--- src/rtl/fifo_rd_stream_if.sv ---
`default_nettype none
// ============================================================================
// Module      : fifo_rd_stream_if
// Description : Bundle of the FIFO read handshake, the output valid/ready
//               stream and the status signals of the read-side drain stage.
// Revision    : 1.0 - initial release
// ============================================================================
interface fifo_rd_stream_if #(
  parameter int WORDSIZE = 8,
  parameter int CNTSIZE  = 16
);
  // FIFO side
  logic                fifo_empty;
  logic [WORDSIZE-1:0] fifo_rdata;
  logic                signal_read;
  // Stream side
  logic                m_valid;
  logic [WORDSIZE-1:0] m_data;
  logic                m_ready;
  // Control and status
  logic                flush;
  logic [1:0]          occupancy;
  logic [CNTSIZE-1:0]  xfer_count;

  // Drain stage view
  modport master (
    input  fifo_empty, fifo_rdata, m_ready, flush,
    output signal_read, m_valid, m_data, occupancy, xfer_count
  );

  // Environment view (FIFO plus consumer)
  modport slave (
    output fifo_empty, fifo_rdata, m_ready, flush,
    input  signal_read, m_valid, m_data, occupancy, xfer_count
  );
endinterface
`default_nettype wire

--- src/rtl/fifo_rd_stream.sv ---
`default_nettype none
// ============================================================================
// Module      : fifo_rd_stream
// Description : Pops words from the async FIFO read port and re-presents them
//               as a registered valid/ready stream through a 2-entry buffer,
//               with synchronous flush and a transferred-word counter.
// Revision    : 1.0 - initial release
// ============================================================================
module fifo_rd_stream #(
  parameter int WORDSIZE = 8,
  parameter int CNTSIZE  = 16
) (
  input  logic             rclk,
  input  logic             rst,
  fifo_rd_stream_if.master bus
);

  localparam logic [1:0] OCC_EMPTY = 2'd0;
  localparam logic [1:0] OCC_ONE   = 2'd1;
  localparam logic [1:0] OCC_FULL  = 2'd2;

  localparam logic [CNTSIZE-1:0] C_CNT_ONE = {{(CNTSIZE-1){1'b0}}, 1'b1};

  logic [1:0]          r_occ;
  logic [1:0]          w_occ_next;
  logic [WORDSIZE-1:0] r_entry0;
  logic [WORDSIZE-1:0] r_entry1;
  logic [WORDSIZE-1:0] w_entry0_next;
  logic [WORDSIZE-1:0] w_entry1_next;
  logic                r_valid;
  logic [CNTSIZE-1:0]  r_xfer;
  logic                w_push;
  logic                w_pop_out;

  // Pop only from registered state so there is no combinational path from
  // m_ready back into the FIFO; reset holds the pop request low.
  assign w_push    = !rst && !bus.fifo_empty && !bus.flush && (r_occ < OCC_FULL);
  assign w_pop_out = r_valid && bus.m_ready;

  assign bus.signal_read = w_push;
  assign bus.m_valid     = r_valid;
  assign bus.m_data      = r_entry0;
  assign bus.occupancy   = r_occ;
  assign bus.xfer_count  = r_xfer;

  // Next buffer contents and occupancy; entry0 is always the head word.
  always_comb begin
    w_occ_next    = r_occ;
    w_entry0_next = r_entry0;
    w_entry1_next = r_entry1;
    if (bus.flush) begin
      w_occ_next = OCC_EMPTY;
    end else begin
      case (r_occ)
        OCC_EMPTY: begin
          if (w_push) begin
            w_entry0_next = bus.fifo_rdata;
            w_occ_next    = OCC_ONE;
          end
        end
        OCC_ONE: begin
          if (w_push && !w_pop_out) begin
            w_entry1_next = bus.fifo_rdata;
            w_occ_next    = OCC_FULL;
          end else if (w_push && w_pop_out) begin
            w_entry0_next = bus.fifo_rdata;
          end else if (w_pop_out) begin
            w_occ_next = OCC_EMPTY;
          end
        end
        OCC_FULL: begin
          if (w_pop_out) begin
            w_entry0_next = r_entry1;
            w_occ_next    = OCC_ONE;
          end
        end
        default: begin
          w_occ_next = OCC_EMPTY;
        end
      endcase
    end
  end

  // Buffer registers; m_valid is registered alongside occupancy.
  always_ff @(posedge rclk or posedge rst) begin
    if (rst) begin
      r_occ    <= OCC_EMPTY;
      r_entry0 <= '0;
      r_entry1 <= '0;
      r_valid  <= 1'b0;
    end else begin
      r_occ    <= w_occ_next;
      r_entry0 <= w_entry0_next;
      r_entry1 <= w_entry1_next;
      r_valid  <= (w_occ_next != OCC_EMPTY);
    end
  end

  // Transfer counter; a transfer on a flush edge still counts.
  always_ff @(posedge rclk or posedge rst) begin
    if (rst) begin
      r_xfer <= '0;
    end else if (w_pop_out) begin
      r_xfer <= r_xfer + C_CNT_ONE;
    end
  end

endmodule
`default_nettype wire

--- src/flat_wrapper.sv ---
// flat-port wrapper written by rule: the top's interface ports become plain ports
module fifo_rd_stream_flat 
#(
  parameter int WORDSIZE = 8,
  parameter int CNTSIZE  = 16
)
  (rclk, rst, bus_fifo_empty, bus_fifo_rdata, bus_m_ready, bus_flush, bus_signal_read, bus_m_valid, bus_m_data, bus_occupancy, bus_xfer_count);
  fifo_rd_stream_if #(.WORDSIZE(WORDSIZE), .CNTSIZE(CNTSIZE)) bus_i ();
  input  logic rclk;
  input  logic rst;
  input wire logic [$bits(bus_i.fifo_empty)-1:0] bus_fifo_empty;
  input wire logic [$bits(bus_i.fifo_rdata)-1:0] bus_fifo_rdata;
  input wire logic [$bits(bus_i.m_ready)-1:0] bus_m_ready;
  input wire logic [$bits(bus_i.flush)-1:0] bus_flush;
  output wire logic [$bits(bus_i.signal_read)-1:0] bus_signal_read;
  output wire logic [$bits(bus_i.m_valid)-1:0] bus_m_valid;
  output wire logic [$bits(bus_i.m_data)-1:0] bus_m_data;
  output wire logic [$bits(bus_i.occupancy)-1:0] bus_occupancy;
  output wire logic [$bits(bus_i.xfer_count)-1:0] bus_xfer_count;
  assign bus_i.fifo_empty = bus_fifo_empty;
  assign bus_i.fifo_rdata = bus_fifo_rdata;
  assign bus_i.m_ready = bus_m_ready;
  assign bus_i.flush = bus_flush;
  assign bus_signal_read = bus_i.signal_read;
  assign bus_m_valid = bus_i.m_valid;
  assign bus_m_data = bus_i.m_data;
  assign bus_occupancy = bus_i.occupancy;
  assign bus_xfer_count = bus_i.xfer_count;
  fifo_rd_stream #(.WORDSIZE(WORDSIZE), .CNTSIZE(CNTSIZE)) u_core (.rclk(rclk), .rst(rst), .bus(bus_i));
endmodule
--- config.mk ---
export PLATFORM = ihp-sg13g2
export DESIGN_NAME = fifo_rd_stream_flat
export DESIGN_NICKNAME = d
export VERILOG_FILES = /design/src/rtl/fifo_rd_stream_if.sv /design/src/rtl/fifo_rd_stream.sv /design/src/flat_wrapper.sv
export SDC_FILE = /design/constraint.sdc
export NUM_CORES = 1
export LEC_CHECK = 0
export ABC_AREA = 0
export BUFFER_PORTS_ARGS = -buffer_cell sg13g2_buf_2
export CORE_MARGIN = 30
export CORE_UTILIZATION = 53
export DETAILED_ROUTE_END_ITERATION = 10
export PLACE_DENSITY_LB_ADDON = 0.05
export REMOVE_ABC_BUFFERS = 1
export SYNTH_ARGS = -nofsm -noshare
export SYNTH_HDL_FRONTEND = slang
export SYNTH_SLANG_ARGS = --single-unit
export TNS_END_PERCENT = 100
--- constraint.sdc ---
create_clock -name rclk -period 1.5 [get_ports rclk]
set_input_delay 0.15 -clock rclk [delete_from_list [all_inputs] [get_ports rclk]]
set_output_delay 0.15 -clock rclk [all_outputs]
set_load 0.02 [all_outputs]
### Word level (Yosys, flattened, before mapping)

Index checks and enable logic that the tools add are counted.

* register bits after elaboration: 35
* bits of input ports: 13
* output and inout port bits: 28
* word-level logic and storage cells: 41

* add/sub/neg operators: 1
* $lt $le $gt $ge: 1
* eq/ne operators: 6
* multiplexer cells: 12
* bitwise gates (word level): 1
* reduce and logical (&&, ||, !) cells: 15

Operators by type and width (count)
* $mux 8: 4
* $pmux 8 s3: 1
* $add 16x1->16 const B: 1
* $mux 2: 6
* $logic_and 1x1->1: 6
* $ne 2x1->1 const B: 3
* $pmux 2 s3: 1
* $reduce_and 6->1: 1
* $logic_not 1->1: 4
* $reduce_and 3->1: 1
* $reduce_bool 3->1: 1
* $eq 2x1->1 const B: 1
* $eq 2x2->1 const B: 1
* $logic_not 2->1: 1
* $lt 2x2->1 const B: 1
* $ne 2x2->1 const B: 1
* $reduce_bool 2->1: 1
* $not 1->1: 1

### Depth between registers and ports, before layout

* depth in word-level cells: 10
* gate-level depth with buffers: 5
* gate-level depth less buffers: 4

### Worst setup path after synthesis

OpenSTA, ideal clock, no wires.

* path kind: register to register
* start point: register u_core.r_occ[1], in the netlist u_core.bus.occupancy[1]
* end point: register u_core.r_entry0[0], in the netlist u_core.bus.m_data[0]
* setup time: 0.119 ns
* arrival: 1.180 ns
* data required time: 1.381 ns
* setup slack: 0.201 ns
* stages on the path, launching flop included: 5
* period minus slack after synthesis: 1.299 ns
* path through: dfrbpq_1 > nor4_1 > a22oi_1 > buf_2 > mux2_1

* word-level cells in the longest chain between the ends: 5
* elaborated cells between the ends (all ways): 14
* classes of those cells: order compare: 1; eq/ne: 6; mux: 1; reduce/logical: 6

Ends and longest elaborated chain
* start: declaration: RTL line fifo_rd_stream.sv:24 `logic [1:0] r_occ;`
* start signal: assignment: RTL line fifo_rd_stream.sv:92 `r_occ <= w_occ_next;`
* $lt 2x2->1 (*): RTL line fifo_rd_stream.sv:37 `assign w_push = !rst && !bus.fifo_empty && !bus.flush && (r_occ < OCC_FULL);`
* $logic_and 1x1->1 (*): RTL line fifo_rd_stream.sv:37
* named net bus_signal_read: RTL line flat_wrapper.sv:15 `output wire logic [$bits(bus_i.signal_read)-1:0] bus_signal_read;`
* $logic_and 1x1->1 (on tied branches): RTL line fifo_rd_stream.sv:62, fifo_rd_stream.sv:65
* $ne 2x2->1 (no source line) / $ne 2x1->1 (equally long branches)
* $reduce_and 6->1 (no source line) (*)
* end signal: assignment: RTL line fifo_rd_stream.sv:93 `r_entry0 <= w_entry0_next;`
* end: declaration: RTL line fifo_rd_stream.sv:26 `logic [WORDSIZE-1:0] r_entry0;`

The timed path passes the listed nets; every way through them passes the cells marked *.
A chain may end at the register's enable or synchronous reset.

### Final worst setup path

* start point: register u_core.r_occ[1], in the netlist u_core.bus.occupancy[1]
* end point: register u_core.r_entry1[3]

* word-level cells in the longest chain between the ends: 4
* elaborated cells between the ends (all ways): 5
* classes of those cells: order compare: 1; eq/ne: 1; reduce/logical: 3

Ends and longest elaborated chain
* $lt 2x2->1: RTL line fifo_rd_stream.sv:37
* $logic_and 1x1->1: RTL line fifo_rd_stream.sv:37
* $logic_and 1x1->1: RTL line fifo_rd_stream.sv:62 `if (w_push && !w_pop_out) begin`
* $reduce_and 3->1 (no source line) (*)
* end signal: assignment: RTL line fifo_rd_stream.sv:94 `r_entry1 <= w_entry1_next;`
* end: declaration: RTL line fifo_rd_stream.sv:27 `logic [WORDSIZE-1:0] r_entry1;`

Mark *: on every way between the ends. The rest lies on a longest branch, timed or not.

==> summary.txt <==
Status
  • Status: complete, no violations

Global routing
  • Global-route wire length before repair: roughly 7500 um
  • Initial antenna violation count: 0
  • Largest net degree at the start of global routing: 9
  • Global route overflow: 0
  • Vias in the first global route: between 1000 and 1500
  • All-Layer GR Usage: 0.04034

Clock tree
  • # hold bufs at CTS: 0
  • Clock sinks: 35
  • Clk pin slew, worst setup/hold paths: 0.04 ns
  • Latest clock arrival within the worst-skew pair: ~0.22 ns
  • Clock Path Buffers: 2
  • Postcts setup bufs: 0
  • Inserted Clock Buffers: 9
  • Post-cts resize count: 0
  • Root Buffer: buf_4
  • TritonCTS clock tree: done
  • H-Tree Depth: 3

Worst hold path
  • Hold WC Path Type: primary input to flop

Critical path
  • Crit. End Element: flop
  • Crit-path slowest cell: nor4_1
  • CP Cell Sequence: nor4_1 -> nand3_1 -> buf_1 -> mux2_1
  • Kind of critical path: flop to flop
  • CP Data Arrival Time: roughly 1.4 ns
  • Critical Path RT: 1.60 ns
  • CP max FO: 8
  • Slowest cell delay on critical path: 0.38 ns
  • Startpoint types: flop
  • Crit path max-delay family: simple AND/OR/NAND/NOR gates
  • Crit path buf inv count: 1

Logic synthesis
  • Top cells by count, synth: dfrbpq_1, mux2_1, xnor2_1
  • Post-synth top flop: dfrbpq_1
  • Share of Yosys cell area claimed by the top area cell type: 0.6160
  • Post-synthesis sequential area ratio: 0.6160
  • Mapped Area: 2783 sq um
  • Yosys reg bits: 35
  • Main area contributors after synthesis: dfrbpq_1, mux2_1, xnor2_1, xor2_1, nand2_1
  • Syn avg cell area: 23.79 sq um
  • Post-synth cell types: 19
  • Yosys Warn Count: 1
  • Most numerous cell in the Yosys netlist: dfrbpq_1
  • Dominant cell type by area after synthesis: dfrbpq_1
  • Syn Inst Count: about 120

Route
  • Wire per inst: approximately 28 um
  • First drt pass iteration count: 4
  • Initial DRC Count: 44
  • Detail-routed via count per cell: roughly 5.7
  • Routed WL: ~5000 um
  • Antenna Nets Post-Route: 0
  • Via count: between 1000 and 1500
  • Residual DRC: 0

Job
  • Max-Cap Viols: 0

STA
  • Max Freq: 777.6 MHz
  • Tmin final: around 1.3 ns
  • Tcrit/Tclk final: 0.8574
  • Final worst slack: roughly 0.21 ns
  • Final Hold Fails: 0
  • Sum Neg Setup Slack: 0 ns
  • Slew @ Worst Pin: roughly 0.4 ns
  • Slew HR: 0.8408
  • Max-slew violations: 0
  • Hold WS: between 0.08 and 0.09 ns
  • Max-fanout violation count: 0
  • Final setup vio count: 0
  • Clock skew: 0.004200 ns
  • RSZ-0062 raised after global routing: false

Cells and area
  • Core Util, Final: 0.6481
  • P&R area growth vs syn: 20.40%
  • Final nets: around 190
  • Layout cell share with drive strength beyond 1: 0.2865
  • Fill count: 250
  • Cell Count, Final, Fillers Out: ~180
  • Design area: 3351 sq um
  • Diode count: 0

Placement
  • # port buffers: 40
  • Post-Place Cells: ~160
  • HPWL Detailed: about 4000 um
  • Routability cong.: roughly 0.52
  • Pre-CTS setup slack: 0.2320 ns
  • Area after DPL: ~3200 sq um

Floorplanning
  • Die Span Y: ~130 um
  • Tapcells: 0
  • Die W: 132.5 um
  • Core Footprint: 5171 sq um
  • Die footprint: 17550 sq um
  • Top Ports: 41
  • Initial Util: 0.5382
  • Row count: 19

Power and ir drop
  • Leak Pwr: roughly 140 nW
  • Final total power: roughly 2.3 mW
  • PwrDens: just under 700 nW/um^2
  • Worst IR Drop VDD: roughly 0.0042 V
sequential cells by signal (all words and copies together), names as in the netlist:
signal and cells:
u_core.bus.m_data 8, u_core.bus.m_valid 1, u_core.bus.occupancy 2, u_core.bus.xfer_count 16, u_core.r_entry1 8
cell usage in the layout, fill, tap and decap left out, drive strengths merged:
cell,instances
nand2b,1
nor2,4
nand3,6
mux2,25
or2,1
nand2,9
nor4,3
nor3,3
dfrbpq,35
inv,8
o21ai,1
a221oi,2
a22oi,1
xnor2,11
buf,59
xor2,5
nand4,4
logic make-up (layout without fill, tap and decap cells):
group,after synthesis,after routing,synth area share
muxes,25,25,0.1630
buffers and inverters,6,67,0.01499
AOI/OAI and AO/OA,4,4,0.01759
DFF,35,35,0.6160
xor gates and xnor gates,16,16,0.08344
and+or+nand+nor,31,31,0.1050
layer usage:
layer,vias to the layer above,wire (um),global-route usage,part of all wire
Metal1,558,-,-,-
Metal2,443,2616,0.09864,0.52
Metal3,7,2333,0.06637,0.47
Metal4,0,39,0,0.0078
Metal5,-,0,0,0
power by group:
| group | total [mW] | switching [mW] | internal (mW) |
|---|---|---|---|
| combinational | 0.304 | 0.151 | 0.153 |
| sequential | 1.56 | 0.0760 | 1.48 |
| clock | 0.441 | 0.211 | 0.229 |
| total | 2.31 | 0.438 | 1.87 |
final timing paths:
kind / from / endpoint / slack [ns] / cells after the start
max reg2reg: u_core.bus.occupancy[1] / u_core.r_entry1[3] / 0.21 / 4
min: bus_flush / u_core.bus.occupancy[1] / 0.09 / 2
max in group asynchronous: rst / u_core.bus.xfer_count[11] / 0.98 / 3
min in group asynchronous: rst / u_core.bus.xfer_count[3] / 0.38 / 3
max: u_core.bus.occupancy[1] / u_core.r_entry1[3] / 0.21 / 4
min reg2reg: u_core.bus.xfer_count[15] / u_core.bus.xfer_count[15] / 0.29 / 1
cell type report:
type,count,area (sq um),area share
multi-input cells,76,1027,0.3064
clock inverters,5,27.22,0.008121
flip-flops and latches,35,1715,0.5116
clock buffers,9,130.6,0.03898
repair buffers,50,435.5,0.1299
inverters,3,16.33,0.004873
Note: power is estimated with default switching activity, not from simulation.
